## src/rtl/iir_coeff_loader_if.sv

```systemverilog
// Config channel between the CSR fabric and the IIR coefficient loader.
// A single valid/ready transfer carries either a coefficient write
// (cfg_commit = 0, cfg_addr/cfg_data used) or a commit request
// (cfg_commit = 1, cfg_addr/cfg_data ignored).
//   master : CSR side, drives cfg_valid/cfg_commit/cfg_addr/cfg_data
//   slave  : loader side, drives cfg_ready
interface iir_coeff_loader_if #(
    parameter int COEFF_WIDTH = 20
);
    logic                          cfg_valid;
    logic                          cfg_ready;
    logic                          cfg_commit;
    logic [2:0]                    cfg_addr;
    logic signed [COEFF_WIDTH-1:0] cfg_data;

    modport master (
        output cfg_valid,
        output cfg_commit,
        output cfg_addr,
        output cfg_data,
        input  cfg_ready
    );

    modport slave (
        input  cfg_valid,
        input  cfg_commit,
        input  cfg_addr,
        input  cfg_data,
        output cfg_ready
    );
endinterface

```

## src/rtl/iir_coeff_loader.sv

```systemverilog
// Coefficient loader for the IIR notch filter.
// Holds five shadow coefficients written over the config channel and, on a
// commit request, pulses the filter's numerator and denominator write strobes
// in separate cycles, each placed into a gap of the sample stream (or forced
// after TIMEOUT cycles without a gap).
// Ports:
//   clk, rst_n          clock, asynchronous active-low reset
//   cfg                 config channel (slave side)
//   sample_valid_i      filter input valid, watched for stream gaps
//   num_coeff_out_o     B0..B2 shadow values
//   den_coeff_out_o     A1..A2 shadow values
//   num_coeff_wr_en_o   numerator write strobe (combinational)
//   den_coeff_wr_en_o   denominator write strobe (combinational)
//   commit_done_o       one-cycle pulse at the end of a commit
//   forced_o            sticky: a strobe was forced by timeout
//   addr_err_o          sticky: a write hit an illegal address
//   err_clr_i           clears forced_o and addr_err_o
//
// state      | meaning
// S_IDLE     | accepting writes and commit requests
// S_COMMIT_N | waiting for a gap to strobe the numerator
// S_COMMIT_D | waiting for a gap to strobe the denominator
// S_DONE     | commit_done pulse, back to idle next cycle
module iir_coeff_loader #(
    parameter int                          COEFF_WIDTH = 20,
    parameter int                          TIMEOUT     = 64,
    parameter logic signed [COEFF_WIDTH-1:0] RST_B0    = 20'sh37061,
    parameter logic signed [COEFF_WIDTH-1:0] RST_B1    = 20'sh5907c,
    parameter logic signed [COEFF_WIDTH-1:0] RST_B2    = 20'sh37061,
    parameter logic signed [COEFF_WIDTH-1:0] RST_A1    = 20'sh5907c,
    parameter logic signed [COEFF_WIDTH-1:0] RST_A2    = 20'sh2e0c3
) (
    input  logic                          clk,
    input  logic                          rst_n,
    iir_coeff_loader_if.slave             cfg,
    input  logic                          sample_valid_i,
    output logic signed [COEFF_WIDTH-1:0] num_coeff_out_o [0:2],
    output logic signed [COEFF_WIDTH-1:0] den_coeff_out_o [0:1],
    output logic                          num_coeff_wr_en_o,
    output logic                          den_coeff_wr_en_o,
    output logic                          commit_done_o,
    output logic                          forced_o,
    output logic                          addr_err_o,
    input  logic                          err_clr_i
);
    localparam int CNT_W = $clog2(TIMEOUT + 1);
    localparam logic [CNT_W-1:0] CNT_LAST = CNT_W'(TIMEOUT - 1);
    localparam logic [CNT_W-1:0] CNT_MAX  = CNT_W'(TIMEOUT);

    typedef enum logic [1:0] {
        S_IDLE,
        S_COMMIT_N,
        S_COMMIT_D,
        S_DONE
    } state_e;

    state_e                          state_q, state_d;
    logic signed [COEFF_WIDTH-1:0]   num_q [0:2];
    logic signed [COEFF_WIDTH-1:0]   num_d [0:2];
    logic signed [COEFF_WIDTH-1:0]   den_q [0:1];
    logic signed [COEFF_WIDTH-1:0]   den_d [0:1];
    logic                            dirty_num_q, dirty_num_d;
    logic                            dirty_den_q, dirty_den_d;
    logic [CNT_W-1:0]                wait_q, wait_d;
    logic                            forced_q, forced_d;
    logic                            addr_err_q, addr_err_d;
    logic                            gap_fire;
    logic                            num_we, den_we;

    // A strobe goes out in a stream gap, or unconditionally in the
    // TIMEOUT-th cycle spent waiting.
    assign gap_fire = !sample_valid_i || (wait_q == CNT_LAST);

    always_ff @(posedge clk or negedge rst_n) begin
        if (!rst_n) begin
            state_q     <= S_IDLE;
            num_q[0]    <= RST_B0;
            num_q[1]    <= RST_B1;
            num_q[2]    <= RST_B2;
            den_q[0]    <= RST_A1;
            den_q[1]    <= RST_A2;
            dirty_num_q <= 1'b0;
            dirty_den_q <= 1'b0;
            wait_q      <= '0;
            forced_q    <= 1'b0;
            addr_err_q  <= 1'b0;
        end else begin
            state_q     <= state_d;
            num_q       <= num_d;
            den_q       <= den_d;
            dirty_num_q <= dirty_num_d;
            dirty_den_q <= dirty_den_d;
            wait_q      <= wait_d;
            forced_q    <= forced_d;
            addr_err_q  <= addr_err_d;
        end
    end

    always_comb begin
        state_d     = state_q;
        num_d       = num_q;
        den_d       = den_q;
        dirty_num_d = dirty_num_q;
        dirty_den_d = dirty_den_q;
        wait_d      = wait_q;
        forced_d    = forced_q;
        addr_err_d  = addr_err_q;
        num_we      = 1'b0;
        den_we      = 1'b0;

        // Clear first so a set event later in this block wins.
        if (err_clr_i) begin
            forced_d   = 1'b0;
            addr_err_d = 1'b0;
        end

        case (state_q)
            S_IDLE: begin
                if (cfg.cfg_valid) begin
                    if (cfg.cfg_commit) begin
                        wait_d = '0;
                        if (dirty_num_q)      state_d = S_COMMIT_N;
                        else if (dirty_den_q) state_d = S_COMMIT_D;
                        else                  state_d = S_DONE;
                    end else begin
                        case (cfg.cfg_addr)
                            3'd0: begin num_d[0] = cfg.cfg_data; dirty_num_d = 1'b1; end
                            3'd1: begin num_d[1] = cfg.cfg_data; dirty_num_d = 1'b1; end
                            3'd2: begin num_d[2] = cfg.cfg_data; dirty_num_d = 1'b1; end
                            3'd3: begin den_d[0] = cfg.cfg_data; dirty_den_d = 1'b1; end
                            3'd4: begin den_d[1] = cfg.cfg_data; dirty_den_d = 1'b1; end
                            default: addr_err_d = 1'b1;
                        endcase
                    end
                end
            end
            S_COMMIT_N: begin
                if (gap_fire) begin
                    num_we      = 1'b1;
                    dirty_num_d = 1'b0;
                    wait_d      = '0;
                    state_d     = dirty_den_q ? S_COMMIT_D : S_DONE;
                    if (sample_valid_i) forced_d = 1'b1;
                end else if (wait_q != CNT_MAX) begin
                    wait_d = wait_q + CNT_W'(1);
                end
            end
            S_COMMIT_D: begin
                if (gap_fire) begin
                    den_we      = 1'b1;
                    dirty_den_d = 1'b0;
                    wait_d      = '0;
                    state_d     = S_DONE;
                    if (sample_valid_i) forced_d = 1'b1;
                end else if (wait_q != CNT_MAX) begin
                    wait_d = wait_q + CNT_W'(1);
                end
            end
            S_DONE: begin
                state_d = S_IDLE;
            end
            default: state_d = S_IDLE;
        endcase
    end

    assign cfg.cfg_ready       = (state_q == S_IDLE);
    assign commit_done_o       = (state_q == S_DONE);
    assign num_coeff_wr_en_o   = num_we;
    assign den_coeff_wr_en_o   = den_we;
    assign forced_o            = forced_q;
    assign addr_err_o          = addr_err_q;
    assign num_coeff_out_o     = num_q;
    assign den_coeff_out_o     = den_q;
endmodule

```

## src/flat_wrapper.sv

```systemverilog
// flat-port wrapper written by rule: the top's interface ports become plain ports
module iir_coeff_loader_flat 
#(
    parameter int                          COEFF_WIDTH = 20,
    parameter int                          TIMEOUT     = 64,
    parameter logic signed [COEFF_WIDTH-1:0] RST_B0    = 20'sh37061,
    parameter logic signed [COEFF_WIDTH-1:0] RST_B1    = 20'sh5907c,
    parameter logic signed [COEFF_WIDTH-1:0] RST_B2    = 20'sh37061,
    parameter logic signed [COEFF_WIDTH-1:0] RST_A1    = 20'sh5907c,
    parameter logic signed [COEFF_WIDTH-1:0] RST_A2    = 20'sh2e0c3
)
  (clk, rst_n, sample_valid_i, num_coeff_out_o, den_coeff_out_o, num_coeff_wr_en_o, den_coeff_wr_en_o, commit_done_o, forced_o, addr_err_o, err_clr_i, cfg_cfg_valid, cfg_cfg_commit, cfg_cfg_addr, cfg_cfg_data, cfg_cfg_ready);
  iir_coeff_loader_if #(.COEFF_WIDTH(COEFF_WIDTH)) cfg_i ();
  input  logic clk;
  input  logic rst_n;
  input  logic sample_valid_i;
  output logic signed [COEFF_WIDTH-1:0] num_coeff_out_o[0:2];
  output logic signed [COEFF_WIDTH-1:0] den_coeff_out_o[0:1];
  output logic num_coeff_wr_en_o;
  output logic den_coeff_wr_en_o;
  output logic commit_done_o;
  output logic forced_o;
  output logic addr_err_o;
  input  logic err_clr_i;
  input wire logic [$bits(cfg_i.cfg_valid)-1:0] cfg_cfg_valid;
  input wire logic [$bits(cfg_i.cfg_commit)-1:0] cfg_cfg_commit;
  input wire logic [$bits(cfg_i.cfg_addr)-1:0] cfg_cfg_addr;
  input wire logic [$bits(cfg_i.cfg_data)-1:0] cfg_cfg_data;
  output wire logic [$bits(cfg_i.cfg_ready)-1:0] cfg_cfg_ready;
  assign cfg_i.cfg_valid = cfg_cfg_valid;
  assign cfg_i.cfg_commit = cfg_cfg_commit;
  assign cfg_i.cfg_addr = cfg_cfg_addr;
  assign cfg_i.cfg_data = cfg_cfg_data;
  assign cfg_cfg_ready = cfg_i.cfg_ready;
  iir_coeff_loader #(.COEFF_WIDTH(COEFF_WIDTH), .TIMEOUT(TIMEOUT), .RST_B0(RST_B0), .RST_B1(RST_B1), .RST_B2(RST_B2), .RST_A1(RST_A1), .RST_A2(RST_A2)) u_core (.clk(clk), .rst_n(rst_n), .cfg(cfg_i), .sample_valid_i(sample_valid_i), .num_coeff_out_o(num_coeff_out_o), .den_coeff_out_o(den_coeff_out_o), .num_coeff_wr_en_o(num_coeff_wr_en_o), .den_coeff_wr_en_o(den_coeff_wr_en_o), .commit_done_o(commit_done_o), .forced_o(forced_o), .addr_err_o(addr_err_o), .err_clr_i(err_clr_i));
endmodule
```

## config.mk

```make
export PLATFORM = ihp-sg13g2
export DESIGN_NAME = iir_coeff_loader_flat
export DESIGN_NICKNAME = d
export VERILOG_FILES = /design/src/rtl/iir_coeff_loader_if.sv /design/src/rtl/iir_coeff_loader.sv /design/src/flat_wrapper.sv
export SDC_FILE = /design/constraint.sdc
export NUM_CORES = 1
export LEC_CHECK = 0
export ABC_AREA = 1
export BUFFER_PORTS_ARGS = -buffer_cell sg13g2_buf_4
export CAP_MARGIN = 10
export CORE_ASPECT_RATIO = 0.8
export CORE_MARGIN = 18
export CORE_UTILIZATION = 48
export DETAILED_ROUTE_END_ITERATION = 10
export GPL_TIMING_DRIVEN = 0
export MAX_ROUTING_LAYER = Metal4
export PLACE_DENSITY_LB_ADDON = 0.05
export SYNTH_ARGS = -nofsm -noshare
export SYNTH_HDL_FRONTEND = slang
export SYNTH_SLANG_ARGS = --single-unit
```

## constraint.sdc

```tcl
create_clock -name clk -period 1.04 [get_ports clk]
set_input_delay 0.208 -clock clk [delete_from_list [all_inputs] [get_ports clk]]
set_output_delay 0.208 -clock clk [all_outputs]
set_load 0.01 [all_outputs]
```

### After elaboration in Yosys (flattened, before gate mapping)

Index checks and enable logic that the tools add are counted.

| operators by class | value |
|---|---|
| muxes and demuxes | 33 |
| bitwise gates (word level) | 1 |
| $add $sub $neg | 1 |
| reductions and logical operators | 20 |
| equality and inequality tests | 17 |

Operators with widths:

| kind | number |
|---|---|
| two-way mux 7 bit | 4 |
| AND reduction 4 bit | 7 |
| two-way mux 1 bit | 20 |
| one-hot mux 7 bit (2 select lines) | 1 |
| two-way mux 2 bit | 5 |
| inequality test 2 bit, second input constant | 5 |
| AND reduction 5 bit | 2 |
| one-hot mux 2 bit (4 select lines) | 1 |
| adder 7 x 1 -> 7 bit, second input constant | 1 |
| == test 7 x 6 -> 1 bit, second input constant | 1 |
| inequality test 7 bit, second input constant | 1 |
| == test 3 x 2 -> 1 bit, second input constant | 2 |
| nonzero test 2 bit | 3 |
| OR reduction 5 bit | 1 |
| == test 2 bit, second input constant | 2 |
| inequality test 2 x 1 -> 1 bit, second input constant | 2 |
| one-hot mux 1 bit (2 select lines) | 2 |
| OR reduction 2 bit | 2 |
| == test 3 x 1 -> 1 bit, second input constant | 1 |
| == test 3 bit, second input constant | 1 |
| zero test 3 bit | 1 |
| inequality test 3 x 1 -> 1 bit, second input constant | 1 |
| OR reduction 3 bit | 1 |
| == test 2 x 1 -> 1 bit, second input constant | 1 |
| 4 further kinds | 4 |

| storage, ports and cells | value |
|---|---|
| output and inout port bits | 106 |
| register bits after elaboration | 113 |
| input port bits | 29 |
| word-level logic and storage cells | 83 |

### Depth between registers and ports, before layout

| depth | value |
|---|---|
| depth in word-level cells | 6 |
| depth in mapped cells | 9 |
| mapped depth without buffers | 8 |

### Worst setup path before layout

OpenSTA, ideal clock, no wires.

| path | value |
|---|---|
| kind | reg-to-reg |
| from | register u_core.state_q[1] |
| to | register u_core.den_q, in the netlist u_core.den_coeff_out_o[10] |
| library setup time | 127 ps |
| cell stages (with the launch flop) | 9 |
| clock period less this slack | 1062 ps |
| required time | 913 ps |
| slack | -22 ps |
| path buffers | 4 |
| arrival time | 935 ps |
| path through | dfrbpq_1 -> buf_4 -> nor2_2 -> and2_1 -> buf_2 -> nand3_1 -> buf_4 -> buf_4 -> o21ai_1 |

| between the ends | value |
|---|---|
| cells in the longest elaborated chain, start to end | 2 |

RTL lines:

| element | RTL line | source |
|---|---|---|
| from (decl) | iir_coeff_loader.sv:57 | `state_e state_q, state_d;` |
| from (signal assigned) | iir_coeff_loader.sv:88 | `state_q <= state_d;` |
| zero test 2 bit | - |  |
| net cfg_cfg_ready | flat_wrapper.sv:29 | `output wire logic [$bits(cfg_i.cfg_ready)-1:0] cfg_cfg_ready;` |
| AND reduction 4 bit (no line) | - |  |
| to (signal assigned) | iir_coeff_loader.sv:90 | `den_q <= den_d;` |
| to (decl) | iir_coeff_loader.sv:60 | `logic signed [COEFF_WIDTH-1:0] den_q [0:1];` |

The timed path passes the listed nets, and every way through them passes these cells.
A chain may end at the register's enable or synchronous reset.

### Final worst setup path

| path | value |
|---|---|
| from | register u_core.wait_q[0] |
| to | register u_core.forced_q (netlist: u_core.forced_o) |

| between the ends | value |
|---|---|
| cells in the longest elaborated chain, start to end | 4 |

RTL lines:

| element | RTL line | source |
|---|---|---|
| from (decl) | iir_coeff_loader.sv:64 | `logic [CNT_W-1:0] wait_q, wait_d;` |
| from (signal assigned) | iir_coeff_loader.sv:93 | `wait_q <= wait_d;` |
| == test 7 x 6 -> 1 bit | iir_coeff_loader.sv:72 | `assign gap_fire = !sample_valid_i \|\| (wait_q == CNT_LAST);` |
| logical OR 1 bit | iir_coeff_loader.sv:72 |  |
| two-way mux 1 bit | iir_coeff_loader.sv:138 | `if (gap_fire) begin` |
| two-way mux 1 bit | - |  |
| net u_core.forced_d | iir_coeff_loader.sv:65 | `logic forced_q, forced_d;` |
| to (signal assigned) | iir_coeff_loader.sv:94 | `forced_q <= forced_d;` |
| to (decl) | iir_coeff_loader.sv:65 |  |

The timed path passes the listed nets, and every way through them passes these cells.

==> impl_metrics.csv <==
group,metric,value,unit
place,io_buffers,134,
final_layout,fin_nets,817,
sta,relSlewSlack,0.898,
sta,period_share,1.31,
setup_path,cpPeakStageDelay,190,ps
grt,grt_pass1_wl,34.3,mm
die,fp.dieH,155,um
routing,wl_per_cell,32.4,um
final_layout,diodes,0,
die,start_util,0.491,
synthesis,synth-seq-area-share,0.646,
setup_path,worst-path-buf-inv,8,
sta,tightest_slew,256,ps
flow_run,drv_cap,0,
run_status,status,"complete, but fails checks",
pwr,p_per_area,1420,nW/um2
pwr,ir_drop,43.4,mV
setup_path,crit_top_cell,"buf_1",
place,hpwlAfterDp,15.2,mm
final_layout,stdcell_count,801,
synthesis,yosysWarnings,1,
clock_network,htreeDepth,5,
sta,finClkSkew,9.92,ps
die,dieArea,28800,um2
setup_path,r2r_slack,-320,ps
grt,first_global_vias,4707,
die,die_w,185,um
routing,drcViolationCount,0,
sta,rsz0062_at_grt,"true",
routing,via_count,4753,
setup_path,worstPathCellList,"nand2_2, nor2b_2, nand3_1, nor2b_2, buf_1, buf_1, buf_1, buf_1, buf_1, buf_1, buf_1, buf_2, nand2_2, o21ai_1",
setup_path,cp_top_family,"buffers and inverters",
routing,viasPerCell,5.93,
die,ios,135,
clock_network,cts-root-buf,"buf_8",
synthesis,syn_nets,528,
sta,min_period,1360,ps
pwr,leakage,355,nW
setup_path,rr_worst_depth,14,
synthesis,netlist_instances,499,
sta,drv_slew,0,
min_path,whs_endpoint,"u_core.num_coeff_out_o[24]",
sta,timing_hold_violations_final,0,
die,design.core.area,17400,um2
sta,hold_slack,8.72,ps
routing,drt_iter0_drc,303,
final_layout,mostFrequentLayoutCells,"buf_4 (135), dfrbpq_1 (107), o21ai_1 (102)",
die,rows,31,
sta,setup_violations,113,
setup_path,cp-end-kind,"flip-flop",
grt,gr-total-overflow,0,
synthesis,synth_cell_types,19,
setup_path,crit_arrival,1590,ps
sta,finalWorstSetupSlack,-325,ps
setup_path,timing.rr.end,"u_core.forced_o",
setup_path,start_kind,"flip-flop",
grt,track_usage,0.146,
grt,antenna_found_initial,0,
sta,drv_fanout,1,
min_path,holdPathStages,2,
setup_path,slowest_stage,"dfrbpq_2",
synthesis,avgSynthCellArea,17.2,um2
clock_network,clockBufferDepth,3,
place,gp_congestion,0.674,
setup_path,path_max_fanout,3,
clock_network,clk_latency,370,ps
final_layout,mostFrequentLayoutCell,"buf_4",
final_layout,fin_util,0.849,
synthesis,synth_seq_cells,113,
clock_network,cts_tree,"built",
min_path,hp-start,"cfg_cfg_data[4]",
grt,grt_max_degree,17,
setup_path,cp.required,1270,ps
run_status,violations,"fanout limit, setup timing",
setup_path,critPathKind,"reg2reg",
routing,dr.pass1.iters,4,
final_layout,drive_above_1_share,0.413,
sta,fmax,733,MHz
clock_network,clk_pin_slew_worst_paths,20,ps
min_path,hold_path.class,"in2reg",
die,num_tap_cells,0,
place,placed_cells,671,
synthesis,synthesis.area,8560,um2
setup_path,worstReg2RegStart,"u_core.wait_q[0]",
clock_network,cts_made_buffers,49,
final_layout,syn_to_final_growth,72.8,%
clock_network,clkSinkCount,113,
routing,ant_nets,0,
routing,routed_wl,26.0,mm
[cell usage after synthesis]
master | instances | area [um2]
nor3_1 | 6 | 54.4
nand2b_1 | 2 | 18.1
buf_4 | 5 | 72.6
nand2_1 | 127 | 922
buf_2 | 14 | 127
nor2_2 | 1 | 10.9
mux2_1 | 3 | 54.4
and2_1 | 2 | 18.1
nand3b_1 | 2 | 25.4
xnor2_1 | 1 | 14.5
buf_1 | 6 | 43.5
dfrbpq_1 | 113 | 5540
nand3_1 | 10 | 90.7
nor2_1 | 17 | 123
nor2b_1 | 4 | 36.3
nand4_1 | 1 | 10.9
inv_1 | 75 | 408
a21oi_1 | 8 | 72.6
o21ai_1 | 102 | 925
[metrics by stage]
step | TNS, ps | instance area [um2] | power, mW | setup WS (ps)
floorplan | -103 | 8620 | 10.7 | -8.49
global placement | -25790 | 10600 | 13.4 | -156
detailed placement | -36070 | 10800 | 13.5 | -582
CTS | -6960 | 14000 | 20.4 | -262
global route | -16970 | 14800 | 21.8 | -413
finish | -11050 | 14800 | 21.0 | -325
[worst register-to-register path: cells and delay by family (launching register included)]
family | cells | stage delay [ps]
AO/OA/AOI/OAI | 1 | 50
buffers and inverters | 8 | 580
AND/OR/NAND/NOR | 5 | 410
flip-flops | 1 | 190
[how the worst max path moves through the flow]
| stage | slack (ps) | end | depth (start not counted) | from |
|---|---|---|---|---|
| 2_1_floorplan | -8 | u_core.den_coeff_out_o[10] | 8 | u_core.state_q[1] |
| 3_3_place_gp | -160 | u_core.num_coeff_out_o[28] | 8 | u_core.state_q[1] |
| 3_5_place_dp | -580 | u_core.den_coeff_out_o[11] | 10 | u_core.state_q[1] |
| 4_1_cts | -260 | num_coeff_wr_en_o | 7 | u_core.wait_q[1] |
| 5_1_grt | -410 | u_core.forced_o | 14 | u_core.wait_q[4] |
| 6_report | -320 | u_core.forced_o | 14 | u_core.wait_q[0] |
[state kept, by name, summed over array words and instances, names as in the netlist]
signal                  flops
u_core.wait_q               7
u_core.num_coeff_out_o     60
u_core.state_q              2
u_core.dirty_num_q          1
u_core.forced_o             1
u_core.addr_err_o           1
u_core.dirty_den_q          1
u_core.den_coeff_out_o     40
[final cells by class]
class | count | area [um2]
Clock inverter | 15 | 81.6
Inverter | 75 | 419
Sequential cell | 113 | 5550
Buffer | 22 | 709
Clock buffer | 49 | 1500
Timing Repair Buffer | 241 | 3890
Fill cell | 511 | 2640
Multi-Input combinational cell | 286 | 2640
[per-layer routing]
metal / vias up / share of wire / routed length, um / GRT usage
Metal1: 2265 / - / - / -
Metal3: 204 / 0.42 / 11000 / 0.167
Metal5: - / 0 / 0 / -
Metal2: 2284 / 0.53 / 13700 / 0.264
Metal4: 0 / 0.052 / 1350 / 0.00172
[repair_timing]
action                                  CTS  global route
setup buffers                            50            35
hold endpoints to repair                  3             0
pin swaps                                11            16
hold buffers                              3             0
endpoints found under the setup margin  115           115
resized for setup                       155            87
[cells by family after synthesis]
group,count (synthesis),share of synthesized area
AO/OA/AOI/OAI,110,0.117
XOR/XNOR,1,0.00169
buffers and inverters,100,0.0761
flip-flops,113,0.646
multiplexers,3,0.00636
AND/OR/NAND/NOR,172,0.153
[power by group]
part           internal (mW)  total, mW  switching, mW
Sequential              8.48       9.29          0.813
Clock                   4.59       6.48           1.89
Combinational           2.81       5.25           2.44
Total                   15.9       21.0           5.14
No activity file was read; power rests on OpenSTA's default activity.
